File: src/rtl/uart_baud_gen_frac_if.sv
// uart_baud_gen_frac_if: config/control inputs and tick outputs of the fractional baud generator
interface uart_baud_gen_frac_if #(
  parameter int DIV_W  = 16,
  parameter int FRAC_W = 4,
  parameter int OSR_W  = 5
);
  logic              en;
  logic              sync_restart;
  logic [DIV_W-1:0]  div_int;
  logic [FRAC_W-1:0] div_frac;
  logic [OSR_W-1:0]  osr;
  logic              tick_os;
  logic              tick_mid;
  logic              tick_bit;
  logic [OSR_W-1:0]  os_phase;
  logic              cfg_err;
  modport master (
    output en, sync_restart, div_int, div_frac, osr,
    input  tick_os, tick_mid, tick_bit, os_phase, cfg_err
  );
  modport slave (
    input  en, sync_restart, div_int, div_frac, osr,
    output tick_os, tick_mid, tick_bit, os_phase, cfg_err
  );
endinterface

File: src/rtl/uart_baud_gen_frac.sv
// uart_baud_gen_frac: fractional-N oversample tick generator with mid-bit and bit-boundary pulses
module uart_baud_gen_frac #(
  parameter int DIV_W  = 16,
  parameter int FRAC_W = 4,
  parameter int OSR_W  = 5
) (
  input  logic clk,
  input  logic rst_n,
  uart_baud_gen_frac_if.slave bus
);
  logic [DIV_W:0]    r_cnt;
  logic [FRAC_W-1:0] r_acc, r_frac;
  logic [DIV_W-1:0]  r_div;
  logic [OSR_W-1:0]  r_osr, r_phase;
  logic              r_en_d, r_err, r_tick_os, r_tick_mid, r_tick_bit;
  logic [FRAC_W:0]   w_sum;
  logic [DIV_W:0]    w_period;
  logic              w_start, w_tick, w_last, w_bit, w_mid, w_cap, w_bad;
  always_comb begin
    w_sum    = {1'b0, r_acc} + {1'b0, r_frac};
    w_period = {1'b0, r_div} + {{DIV_W{1'b0}}, w_sum[FRAC_W]};
    w_start  = bus.en & (~r_en_d | bus.sync_restart);
    w_tick   = bus.en & ~w_start & ~r_err & (r_cnt == w_period - (DIV_W+1)'(1));
    w_last   = r_phase == r_osr - OSR_W'(1);
    w_bit    = w_tick & w_last;
    w_mid    = w_tick & (r_phase == (r_osr >> 1) - OSR_W'(1));
    w_cap    = w_start | w_bit;
    w_bad    = (bus.div_int < DIV_W'(2)) | (bus.osr < OSR_W'(4));
  end
  always_ff @(posedge clk or negedge rst_n) begin
    if (!rst_n) begin
      r_cnt      <= '0;
      r_acc      <= '0;
      r_div      <= '0;
      r_frac     <= '0;
      r_osr      <= '0;
      r_phase    <= '0;
      r_en_d     <= 1'b0;
      r_err      <= 1'b0;
      r_tick_os  <= 1'b0;
      r_tick_mid <= 1'b0;
      r_tick_bit <= 1'b0;
    end else begin
      r_en_d     <= bus.en;
      r_tick_os  <= w_tick;
      r_tick_mid <= w_mid;
      r_tick_bit <= w_bit;
      if (w_cap) begin
        r_div  <= bus.div_int;
        r_frac <= bus.div_frac;
        r_osr  <= bus.osr;
        r_err  <= w_bad;
      end
      // en rise counts as the first edge of a period; a restart edge does not
      if (!bus.en || (w_cap && w_bad)) begin
        r_cnt   <= '0;
        r_acc   <= '0;
        r_phase <= '0;
      end else if (w_start) begin
        r_cnt   <= bus.sync_restart ? '0 : (DIV_W+1)'(1);
        r_acc   <= '0;
        r_phase <= '0;
      end else if (w_tick) begin
        r_cnt   <= '0;
        r_acc   <= w_sum[FRAC_W-1:0];
        r_phase <= w_last ? '0 : r_phase + OSR_W'(1);
      end else if (!r_err) begin
        r_cnt <= r_cnt + (DIV_W+1)'(1);
      end
    end
  end
  assign bus.tick_os  = r_tick_os;
  assign bus.tick_mid = r_tick_mid;
  assign bus.tick_bit = r_tick_bit;
  assign bus.os_phase = r_phase;
  assign bus.cfg_err  = r_err;
endmodule
File: src/flat_wrapper.sv
// flat-port wrapper written by rule: the top's interface ports become plain ports
module uart_baud_gen_frac_flat 
#(
  parameter int DIV_W  = 16,
  parameter int FRAC_W = 4,
  parameter int OSR_W  = 5
)
  (clk, rst_n, bus_en, bus_sync_restart, bus_div_int, bus_div_frac, bus_osr, bus_tick_os, bus_tick_mid, bus_tick_bit, bus_os_phase, bus_cfg_err);
  uart_baud_gen_frac_if #(.DIV_W(DIV_W), .FRAC_W(FRAC_W), .OSR_W(OSR_W)) bus_i ();
  input  logic clk;
  input  logic rst_n;
  input wire logic [$bits(bus_i.en)-1:0] bus_en;
  input wire logic [$bits(bus_i.sync_restart)-1:0] bus_sync_restart;
  input wire logic [$bits(bus_i.div_int)-1:0] bus_div_int;
  input wire logic [$bits(bus_i.div_frac)-1:0] bus_div_frac;
  input wire logic [$bits(bus_i.osr)-1:0] bus_osr;
  output wire logic [$bits(bus_i.tick_os)-1:0] bus_tick_os;
  output wire logic [$bits(bus_i.tick_mid)-1:0] bus_tick_mid;
  output wire logic [$bits(bus_i.tick_bit)-1:0] bus_tick_bit;
  output wire logic [$bits(bus_i.os_phase)-1:0] bus_os_phase;
  output wire logic [$bits(bus_i.cfg_err)-1:0] bus_cfg_err;
  assign bus_i.en = bus_en;
  assign bus_i.sync_restart = bus_sync_restart;
  assign bus_i.div_int = bus_div_int;
  assign bus_i.div_frac = bus_div_frac;
  assign bus_i.osr = bus_osr;
  assign bus_tick_os = bus_i.tick_os;
  assign bus_tick_mid = bus_i.tick_mid;
  assign bus_tick_bit = bus_i.tick_bit;
  assign bus_os_phase = bus_i.os_phase;
  assign bus_cfg_err = bus_i.cfg_err;
  uart_baud_gen_frac #(.DIV_W(DIV_W), .FRAC_W(FRAC_W), .OSR_W(OSR_W)) u_core (.clk(clk), .rst_n(rst_n), .bus(bus_i));
endmodule
File: config.mk
export PLATFORM = ihp-sg13g2
export DESIGN_NAME = uart_baud_gen_frac_flat
export DESIGN_NICKNAME = d
export VERILOG_FILES = /design/src/rtl/uart_baud_gen_frac_if.sv /design/src/rtl/uart_baud_gen_frac.sv /design/src/flat_wrapper.sv
export SDC_FILE = /design/constraint.sdc
export NUM_CORES = 1
export LEC_CHECK = 0
export BUFFER_PORTS_ARGS = -buffer_cell sg13g2_buf_1
export CAP_MARGIN = 15
export CORE_MARGIN = 18
export CORE_UTILIZATION = 50
export DETAILED_ROUTE_END_ITERATION = 12
export PLACE_DENSITY = 0.79
export REMOVE_ABC_BUFFERS = 1
export SLEW_MARGIN = 20
export SYNTH_ARGS = -nofsm -noshare
export SYNTH_HDL_FRONTEND = slang
export SYNTH_SLANG_ARGS = --single-unit
File: constraint.sdc
create_clock -name clk -period 2.25 [get_ports clk]
set_input_delay 0.45 -clock clk [delete_from_list [all_inputs] [get_ports clk]]
set_output_delay 0.45 -clock clk [all_outputs]
set_load 0.005 [all_outputs]
==> results of run 1 <==
## path summary, 6_finish.rpt
check	startpoint	endpoint	cells past startpoint
max reg2reg	u_core.r_frac[1]$_DFFE_PN0P_	u_core.r_frac[1]$_DFFE_PN0P_	10
min reg2reg	u_core.r_div[15]$_DFFE_PN0P_	u_core.r_div[15]$_DFFE_PN0P_	1
max	u_core.r_frac[1]$_DFFE_PN0P_	u_core.r_frac[1]$_DFFE_PN0P_	10
min in group asynchronous	rst_n	u_core.r_div[7]$_DFFE_PN0P_	1
min	bus_en	u_core.r_en_d$_DFF_PN0_	1
max in group asynchronous	rst_n	u_core.r_frac[0]$_DFFE_PN0P_	3
## critical path, cell delays in order, from the launching register on
cell and delay, ns:
dfrbpq_1 0.23, a22oi_1 0.14, or4_1 0.28, and4_1 0.11, nand3b_1 0.12, a221oi_1 0.17
nand4_1 0.18, o21ai_1 0.21, buf_8 0.14, buf_1 0.17, mux2_1 0.20
## area by class of cell
cell class / instances / area, µm²
clock buffer: 9 / 130.6
fill: 731 / 6096
inverter: 11 / 59.88
multi-input combinational: 300 / 3391
sequential: 56 / 2743
timing repair buffer: 68 / 533.4
## power by group
part           switching [mW]  internal, mW  total [mW]
Sequential             0.0573          1.40        1.46
Clock                   0.196         0.148       0.344
Combinational           0.114         0.113       0.226
## flip-flops by register name, summed over array words and instances, names as in the netlist
signal,flops
u_core.r_cnt,17
u_core.r_div,16
u_core.bus.os_phase,5
u_core.r_osr,5
u_core.r_acc,4
u_core.r_frac,4
u_core.bus.cfg_err,1
u_core.bus.tick_bit,1
u_core.bus.tick_mid,1
u_core.bus.tick_os,1
u_core.r_en_d,1
## placed cells by master (no fill, tap or decap), types with 4 or more instances in the layout
master     n
buf_1     62
dfrbpq_1  56
nor2_1    30
mux2_1    30
nand2_1   23
xor2_1    22
o21ai_1   21
nand4_1   17
a21oi_1   15
xnor2_1   14
nand3_1   14
nor4_1    13
a21o_1    12
nor3_1    12
nor2b_1   12
inv_1     11
and2_1    10
nor2_2    10
buf_4      9
nand2b_1   8
nand3b_1   7
nor4_2     4
and3_1     4
and4_1     4
buf_2      4
## what timing repair did
action                                  in CTS  in global routing
hold buffers                                 0                  0
endpoints found under the setup margin       0                 20
resized for setup                            0                  1
setup buffers                                0                  3
## cells by family (layout without fill, tap and decap cells)
family | after synthesis | count (layout) | synth area share, %
and+or+nand+nor | 181 | 181 | 26.93
DFF | 56 | 56 | 41.60
AOI/OAI and AO/OA | 53 | 53 | 8.196
buffers and inverters | 41 | 88 | 7.098
xor gates and xnor gates | 36 | 36 | 7.923
muxes | 30 | 30 | 8.253
## routing by layer
layer | part of all wire (%) | global-route usage (%)
Metal3 | 43 | 10.92
Metal5 | 0.32 | 0
Metal2 | 53 | 17.66
Metal4 | 3.6 | 0
==> qor.csv, run 1 <==
stage;metric;value;unit
timing;max-fanout violation count;0;
grt;initial antenna violation count;0;
cells_and_area;Area Overhead vs Synth;3.989;%
worst_setup_path;WS Path Type;flop to flop;
cells_and_area;share of layout cells above drive strength 1;7.658;%
timing;max frequency;0.4824;GHz
worst_setup_path;Critical Path Fanout Max;6;
routing;via/cell ratio;6.615;
clock_tree;CTS Buffer Depth;2;
clock_tree;clock latency on the worst-skew pair;0.23;ns
place;placed instance area;6681;µm²
routing;DRC viols;0;
min_path;HP Class;input port to flop;
floorplanning;I/O pin count;38;
clock_tree;clock-pin slew of the registers on the worst-case setup and hold paths;0.05;ns
grt;largest net degree at the start of global routing;9;
place;DP Worst Slack;0.04998;ns
routing;wl on Metal2;5.853;mm
synth;area share of the largest cell type after synthesis;41.60;%
floorplanning;# Taps;0;
worst_setup_path;Critical Path RT;2.36;ns
timing;Min Hold Slack;0.3308;ns
timing;setup TNS;0;ns
synth;synthesized area per cell;16.61;µm²
clock_tree;Sink Count;56;
run_status;status;completed;
floorplanning;Initial Util;50.91;%
power_and_ir_drop;total power;2.033;mW
worst_setup_path;reg2reg setup slack;0.18;ns
clock_tree;root buf cell;buf_4;
timing;Final Hold Viols;0;
worst_setup_path;arrival time worst endpoint;2.19;ns
routing;WL/cell;24.83;µm
cells_and_area;fin area;6858;µm²
floorplanning;Die Ht;150.9;µm
synth;ys flop type;dfrbpq_1;
routing;ANT nets after route;0;
synth;cell taking the most area after synthesis;dfrbpq_1;
clock_tree;TritonCTS clock tree;built;
clock_tree;H-tree depth;3;
synth;Mapped Area;6595;µm²
routing;Detailed Route WL;11.02;mm
grt;vias in the first global route;2974;
timing;max-slew violation count;0;
place;DPL Wire Length;9.007;mm
synth;Area contributors post-synth;dfrbpq_1, mux2_1, xor2_1, nor2_1, xnor2_1;
place;Placed Cells;432;
routing;DR vias;2937;
timing;endpoints failing setup;0;
synth;Yosys reg bits;56;
routing;WL Metal3;4.742;mm
power_and_ir_drop;Lkg Pwr;409.9;nW
clock_tree;CTS Buf Count;9;
routing;number of detailed-route iterations in the first pass;4;
floorplanning;Core ar.;12950;µm²
place;Port Buf Inserts;37;
floorplanning;Die W;150.9;µm
cells_and_area;Finished Layout Cells;444;
timing;RSZ-0062 raised after global routing;false;
synth;Synth top cells by count;dfrbpq_1, mux2_1, nor2_1, nand2_1, xor2_1;
timing;worst slew pin tran;0.3132;ns
cells_and_area;final core occ;52.94;%
synth;Cell variety after synth;35;
synth;top-count cell post-synth;dfrbpq_1;
place;global placement routability congestion;0.4920;
floorplanning;FP Rows;30;
cells_and_area;Antenna diodes;0;
worst_setup_path;Startpoint Class;flop;
grt;Overflow after GRT;0;
power_and_ir_drop;maximum vdd drop;3584;µV
worst_setup_path;crit end category;flop;
timing;Tmin final;2.073;ns
timing;Clock Skews;0.01029;ns
power_and_ir_drop;P per Cell Area;296.4;nW/µm²
synth;Cells after Synth;397;
synth;yosys warns;1;
routing;routed length on Metal4;393;µm
routing;DR iter-0 viols;174;
floorplanning;die area;22760;µm²
synth;Seq/Total Area, Yosys;41.60;%
timing;period utilization;92.13;%
grt;first-pass GRT wire length;18.08;mm
grt;gr usage total;6.959;%
run;MaxCap Viol Count;0;
timing;PnR worst setup slack;0.1771;ns
cells_and_area;Layout Nets;475;
timing;relative slew slack;87.51;%
(Power assumes the default switching activity.)
==> run 2, diff against run 1 <==
--- a/config.mk
+++ b/config.mk
@@ -5,12 +5,14 @@
 export SDC_FILE = /design/constraint.sdc
 export NUM_CORES = 1
 export LEC_CHECK = 0
+export ABC_AREA = 1
 export BUFFER_PORTS_ARGS = -buffer_cell sg13g2_buf_1
 export CAP_MARGIN = 15
 export CORE_MARGIN = 18
 export CORE_UTILIZATION = 50
 export DETAILED_ROUTE_END_ITERATION = 12
-export PLACE_DENSITY = 0.79
+export GPL_TIMING_DRIVEN = 0
+export PLACE_DENSITY = 0.8
 export REMOVE_ABC_BUFFERS = 1
 export SLEW_MARGIN = 20
 export SYNTH_ARGS = -nofsm -noshare
==> run 2 against run 1 <==
Critical path type unchanged. Largest power group unchanged. Total power up 4.8%. The flow now finishes with violations (negative setup slack). Maximum frequency decreased by 21%. Flip-flop and latch count stayed put.
==> qor.csv, run 2 <==
stage;metric;value;unit
run_status;status;finished, violations left;
run_status;violated checks;negative setup slack;
synth;synthesized area per cell;14.35;µm²
clock_tree;root buf cell;buf_4;
floorplanning;I/O pin count;38;
routing;ANT nets after route;0;
timing;max frequency;0.3807;GHz
synth;Seq/Total Area, Yosys;46.62;%
cells_and_area;Antenna diodes;0;
cells_and_area;most common cell after layout, fill and taps aside;buf_1;
routing;via/cell ratio;6.238;
synth;cell taking the most area after synthesis;dfrbpq_1;
worst_setup_path;Reg2Reg Depth;26;
power_and_ir_drop;Lkg Pwr;309.4;nW
routing;WL Metal3;4.372;mm
place;placed instance area;6147;µm²
worst_setup_path;WS Path Type;flop to flop;
cells_and_area;# fillers;546;
timing;Clock Skews;0.006038;ns
cells_and_area;commonest cells after routing, fill and taps aside;buf_1, nand2_1, inv_1, dfrbpq_1, nand2_2;
place;global placement routability congestion;0.4703;
timing;Tmin final;2.627;ns
worst_setup_path;R2R Path Start;u_core.r_frac[1]$_DFFE_PN0P_;
grt;vias in the first global route;3004;
worst_setup_path;CP most frequent cell;nand2_2;
grt;first-pass GRT wire length;19.84;mm
synth;Cells after Synth;410;
worst_setup_path;Critical Path End;u_core.r_osr[2]$_DFFE_PN0P_;
timing;endpoints failing setup;55;
floorplanning;die area;20870;µm²
grt;largest net degree at the start of global routing;9;
grt;gr usage total;8.278;%
routing;Detailed Route WL;13.51;mm
synth;top-count cell post-synth;nand2_1;
synth;Area contributors post-synth;dfrbpq_1, nand2_1, xnor2_1, o21ai_1, inv_1;
place;Placed Cells;463;
worst_setup_path;CP peak stage delay;0.20;ns
timing;period utilization;116.7;%
place;DPL Wire Length;8.012;mm
worst_setup_path;Setup crit start;u_core.r_frac[1]$_DFFE_PN0P_;
floorplanning;FP Rows;28;
timing;RSZ-0062 raised after global routing;true;
routing;DR vias;3219;
cells_and_area;multi-input gate area in the final layout;2941;µm²
routing;number of detailed-route iterations in the first pass;4;
cells_and_area;fin area;7279;µm²
floorplanning;Die W;144.5;µm
timing;relative slew slack;87.14;%
timing;PnR worst setup slack;-0.3767;ns
clock_tree;H-tree depth;3;
run;MaxCap Viol Count;0;
timing;max-slew violation count;0;
clock_tree;clock-pin slew of the registers on the worst-case setup and hold paths;0.05;ns
grt;initial antenna violation count;0;
worst_setup_path;Critical Path Stages;26;
synth;area share of the largest cell type after synthesis;46.62;%
timing;worst slew pin tran;0.3223;ns
cells_and_area;Area Overhead vs Synth;23.71;%
worst_setup_path;arrival time worst endpoint;2.72;ns
worst_setup_path;Worst Path Buf+Inv;6;
worst_setup_path;Crit-path slowest cell;dfrbpq_2;
power_and_ir_drop;P per Cell Area;292.6;nW/µm²
grt;Overflow after GRT;0;
clock_tree;clock latency on the worst-skew pair;0.23;ns
routing;DRC viols;0;
routing;wl on Metal2;7.536;mm
clock_tree;CTS Buf Count;9;
clock_tree;CTS Buffer Depth;2;
min_path;HP Class;flop to flop;
floorplanning;Die Ht;144.5;µm
routing;top sig layer;Metal5;
synth;yosys warns;1;
synth;Mapped Area;5884;µm²
cells_and_area;registers with the most flip-flops;u_core.r_cnt x17, u_core.r_div x16;
worst_setup_path;Largest delay share family, worst path;simple AND/OR/NAND/NOR gates;
worst_setup_path;reg2reg setup slack;-0.38;ns
worst_setup_path;crit end category;flop;
synth;Yosys reg bits;56;
place;Port Buf Inserts;37;
clock_tree;Sink Count;56;
timing;max-fanout violation count;0;
synth;Cell variety after synth;24;
floorplanning;Core ar.;11430;µm²
routing;WL/cell;26.18;µm
worst_setup_path;Startpoint Class;flop;
cells_and_area;Register Area;2751;µm²
worst_setup_path;Reg-to-Reg End;u_core.r_osr[2]$_DFFE_PN0P_;
worst_setup_path;Critical Path Fanout Max;8;
cells_and_area;Layout Nets;547;
worst_setup_path;Critical Path RT;2.35;ns
routing;DR iter-0 viols;365;
floorplanning;Initial Util;51.48;%
synth;Synth top cells by count;nand2_1, dfrbpq_1, inv_1, nor2_1, o21ai_1;
floorplanning;# Taps;0;
cells_and_area;Finished Layout Cells;516;
cells_and_area;Most flops, register;u_core.r_cnt;
cells_and_area;max FFs per register;17;
power_and_ir_drop;maximum vdd drop;4366;µV
clock_tree;TritonCTS clock tree;built;
timing;Final Hold Viols;0;
cells_and_area;share of layout cells above drive strength 1;21.51;%
routing;routed length on Metal4;1.517;mm
synth;ys flop type;dfrbpq_1;
run 2: cell types whose count changed in the layout (fill, tap and decap cells not counted), moves of 17 or more:
cell,before,now
buf_1,62,79
xnor2_1,14,31
inv_1,11,55
mux2_1,30,0
nand2_1,23,63
nand2_2,1,37
xor2_1,22,5
run 2: timing repair:
| item | in CTS | in global routing |
|---|---|---|
| gates resized for setup | 87 | 31 |
| hold buffers | 0 | 0 |
| pin swaps | 24 | 23 |
| setup buffers | 98 | 9 |
| setup endpoints to repair | 55 | 55 |
run 2: final cells by class:
class                   count  share of cell area [%]
multi-input cells         291                   40.40
inverters                  55                   4.113
repair buffers            105                   15.90
flip-flops and latches     56                   37.79
clock buffers               9                   1.795
run 2: worst min-delay path by stage:
stage	start	end	slack [ns]	cells past startpoint
global placement	u_core.r_cnt[1]$_DFFE_PN0P_	u_core.r_cnt[1]$_DFFE_PN0P_	0.28	2
finish	u_core.r_frac[1]$_DFFE_PN0P_	u_core.r_frac[1]$_DFFE_PN0P_	0.33	2
CTS	u_core.r_cnt[13]$_DFFE_PN0P_	u_core.r_cnt[13]$_DFFE_PN0P_	0.32	2
global route	bus_en	u_core.r_en_d$_DFF_PN0_	0.33	1
floorplan	u_core.r_cnt[1]$_DFFE_PN0P_	u_core.r_cnt[1]$_DFFE_PN0P_	0.27	2
detailed placement	u_core.r_cnt[1]$_DFFE_PN0P_	u_core.r_cnt[1]$_DFFE_PN0P_	0.30	2
run 2: layer usage:
metal	up-vias	global-route usage, %
Metal5	-	0
Metal4	7	0.2858
Metal3	183	9.985
Metal2	1460	24.84
Metal1	1569	-
run 2: cell families after synthesis:
family                 after synthesis  share of synthesized area [%]
flip-flops                          56                          46.62
AO/OA/AOI/OAI                       46                          7.184
AND/OR/NAND/NOR                    209                          29.17
XOR/XNOR                            36                          8.881
buffers and inverters               63                          8.141
run 2: worst reg2reg max path, stage delays in order, from the launching register on:
cell and delay (ns):
dfrbpq_2 0.20, nor2_2 0.07, o21ai_1 0.09, nand2_1 0.06, nand2_2 0.07, nand2_2 0.04
nand4_1 0.14, nor3_2 0.12, nand4_1 0.11, buf_2 0.12, nor3_2 0.10, buf_2 0.11
nand3_1 0.13, nor2_2 0.09, nand2_2 0.09, nand2_1 0.06, nand2_2 0.05, xnor2_1 0.12
nor2_2 0.08, nand3_1 0.14, nand2_2 0.07, buf_2 0.09, buf_8 0.09, buf_16 0.08
buf_16 0.07, nand2_2 0.04, o21ai_1 0.05
run 2: power by group:
| group | switching [mW] | internal [mW] |
|---|---|---|
| logic | 0.182 | 0.150 |
| clock network | 0.207 | 0.148 |
| registers | 0.0321 | 1.41 |
| total | 0.421 | 1.71 |
run 2: per-stage QoR:
step	setup slack [ns]	TNS [ns]	power, mW	hold WS [ns]	util, %
floorplan	-0.6708	-20.02	1.620	0.2701	-
global placement	-1.363	-49.88	1.679	0.2829	52.25
detailed placement	-1.289	-45.37	1.696	0.3028	53.78
CTS	-0.3143	-12.53	2.109	0.3207	62.57
global route	-0.5927	-26.40	2.206	0.3285	63.68
finish	-0.3767	-15.01	2.130	0.3275	63.68
==> run 3, diff against run 2 <==
--- a/config.mk
+++ b/config.mk
@@ -11,6 +11,7 @@
 export CORE_MARGIN = 18
 export CORE_UTILIZATION = 50
 export DETAILED_ROUTE_END_ITERATION = 12
+export GPL_ROUTABILITY_DRIVEN = 1
 export GPL_TIMING_DRIVEN = 0
 export PLACE_DENSITY = 0.8
 export REMOVE_ABC_BUFFERS = 1
==> constraint.sdc (replaced) <==
create_clock -name clk -period 3.3 [get_ports clk]
set_input_delay 0.66 -clock clk [delete_from_list [all_inputs] [get_ports clk]]
set_output_delay 0.66 -clock clk [all_outputs]
set_load 0.005 [all_outputs]
==> run 3 against run 2 <==
The flow now finishes without violations. Clock power shrank 32%. Cell count shrank 6.4%. Setup slack gained 0.64 ns. Count of clock-buffer cells in the layout is the same. Core utilization shrank 7.9 points. Combinational power shrank 49%. Routed wire length shrank 25%. Maximum frequency shrank 13%. Via count shrank 13%. Sequential share of layout area grew 5.2 points. Die area is the same. Largest power group unchanged. First-iteration DRC count shrank 53%.
==> qor.csv, run 3 (synthesis gave the netlist of run 2 again) <==
stage;metric;value;unit
run_status;status;completed;
floorplanning;die area;20870;µm²
grt;vias in the first global route;2789;
grt;Overflow after GRT;0;
worst_setup_path;Critical Path Fanout Max;8;
routing;DRC viols;0;
timing;Tmin final;3.036;ns
worst_setup_path;WS Path Type;flop to flop;
routing;via/cell ratio;5.768;
worst_setup_path;CP peak stage delay;0.20;ns
worst_setup_path;Critical Path RT;3.40;ns
power_and_ir_drop;maximum vdd drop;2478;µV
min_path;HP Class;flop to flop;
floorplanning;FP Rows;28;
cells_and_area;Area Overhead vs Synth;8.356;%
routing;WL/cell;21.03;µm
clock_tree;CTS Buf Count;9;
place;Port Buf Inserts;37;
floorplanning;I/O pin count;38;
power_and_ir_drop;P per Cell Area;217.9;nW/µm²
clock_tree;Sink Count;56;
timing;setup TNS;0;ns
cells_and_area;final core occ;55.78;%
cells_and_area;commonest cells after routing, fill and taps aside;nand2_1, buf_1, dfrbpq_1, inv_1, nor2_1;
routing;DR vias;2786;
floorplanning;Die Ht;144.5;µm
cells_and_area;most common cell after layout, fill and taps aside;nand2_1;
power_and_ir_drop;Lkg Pwr;338.9;nW
place;global placement routability congestion;0.4703;
worst_setup_path;CP most frequent cell;buf_2;
timing;relative slew slack;89.88;%
clock_tree;clock latency on the worst-skew pair;0.23;ns
cells_and_area;share of layout cells above drive strength 1;5.797;%
worst_setup_path;Startpoint Class;flop;
floorplanning;Die W;144.5;µm
routing;number of detailed-route iterations in the first pass;4;
grt;largest net degree at the start of global routing;9;
floorplanning;Core ar.;11430;µm²
clock_tree;TritonCTS clock tree;built;
timing;Final Hold Viols;0;
grt;first-pass GRT wire length;16.88;mm
power_and_ir_drop;total power;1.389;mW
place;DPL Wire Length;8.012;mm
timing;max-fanout violation count;0;
floorplanning;Initial Util;51.48;%
floorplanning;# Taps;0;
routing;DR iter-0 viols;173;
cells_and_area;max FFs per register;17;
timing;period utilization;91.99;%
timing;worst slew pin tran;0.2538;ns
grt;gr usage total;6.942;%
min_path;Min-Delay Path Depth;2;
clock_tree;root buf cell;buf_4;
clock_tree;clock-pin slew of the registers on the worst-case setup and hold paths;0.05;ns
cells_and_area;registers with the most flip-flops;u_core.r_cnt x17, u_core.r_div x16;
worst_setup_path;Reg2Reg Depth;24;
timing;max frequency;0.3294;GHz
timing;endpoints failing setup;0;
timing;Clock Skews;0.004714;ns
clock_tree;CTS Buffer Depth;2;
cells_and_area;Layout Nets;514;
worst_setup_path;crit end category;flop;
worst_setup_path;Crit-path slowest cell;dfrbpq_1;
grt;initial antenna violation count;0;
worst_setup_path;arrival time worst endpoint;3.14;ns
clock_tree;H-tree depth;3;
timing;max-slew violation count;0;
cells_and_area;Antenna diodes;0;
run;MaxCap Viol Count;0;
routing;ANT nets after route;0;
cells_and_area;Most flops, register;u_core.r_cnt;
worst_setup_path;CP cell instances;nor2_2, o21ai_1, nand2_1, nand2_2, nand2_2, nand4_1, nor3_2, nand4_1, buf_2, nor3_2, nand4_1, buf_4, nand2_1, xnor2_1, nand3_1, nor2_1, nand3_1, nand2_2, buf_2, buf_1, buf_2, buf_2, nand2_1, o21ai_1;
routing;Detailed Route WL;10.16;mm
run 3: changes by cell type in the layout (fill, tap and decap cells not counted), sizes merged:
cell,delta
buf,-33
run 3: cell type report:
type / instances / area, µm²
Fill cell: 643 / 5055
Sequential cell: 56 / 2743
Multi-Input combinational cell: 291 / 2665
Timing Repair Buffer: 72 / 537.1
Inverter: 55 / 299.4
Clock buffer: 9 / 130.6
run 3: power breakdown:
group	internal (mW)	switching [mW]	total [mW]
clock network	0.101	0.139	0.240
registers	0.961	0.0198	0.980
logic	0.0702	0.0989	0.169
total	1.13	0.257	1.39
run 3: repair_timing:
| item | CTS | global route |
|---|---|---|
| hold buffers | 0 | 0 |
| setup endpoints to repair | 8 | 10 |
| pin swaps | 2 | 3 |
| setup buffers | 4 | 8 |
| cloned | 0 | 0 |
| resized for setup | 0 | 4 |
run 3: worst max-delay path, delay by kind of cell (launching register included):
family	cells	cell delay, ns
AOI/OAI and AO/OA	2	0.13
buffers and inverters	6	0.75
DFF	1	0.20
xor gates and xnor gates	1	0.09
and+or+nand+nor	15	1.73
run 3: metrics by stage:
| step | instance area (µm²) | hold slack (ns) | std cells | worst slack, ns |
|---|---|---|---|---|
| final | 6376 | 0.3151 | 483 | 0.2642 |
| after global placement | 5973 | 0.2829 | 439 | -0.3133 |
| after detailed placement | 6147 | 0.3028 | 463 | -0.2395 |
| after global routing | 6376 | 0.3373 | 483 | -0.04807 |
| after CTS | 6316 | 0.3168 | 476 | 0.04054 |
| after floorplan | 5704 | 0.2701 | 402 | 0.3792 |
run 3: path summary, 6_finish.rpt:
kind	startpoint	endpoint	slack, ns
min reg2reg	u_core.r_cnt[1]$_DFFE_PN0P_	u_core.r_cnt[1]$_DFFE_PN0P_	0.32
max	u_core.r_frac[1]$_DFFE_PN0P_	u_core.r_div[14]$_DFFE_PN0P_	0.26
max in group asynchronous	rst_n	u_core.r_cnt[16]$_DFFE_PN0P_	1.93
min	u_core.r_cnt[1]$_DFFE_PN0P_	u_core.r_cnt[1]$_DFFE_PN0P_	0.32
max reg2reg	u_core.r_frac[1]$_DFFE_PN0P_	u_core.r_div[14]$_DFFE_PN0P_	0.26
min in group asynchronous	rst_n	u_core.r_acc[1]$_DFFE_PN0P_	1.02
run 3: routing by layer:
layer   track usage [%]  vias up  wire [µm]
Metal5                0        -          0
Metal4                0        0        667
Metal3            9.324       93       3837
Metal2            19.81     1197       5651
Metal1                -     1496          -
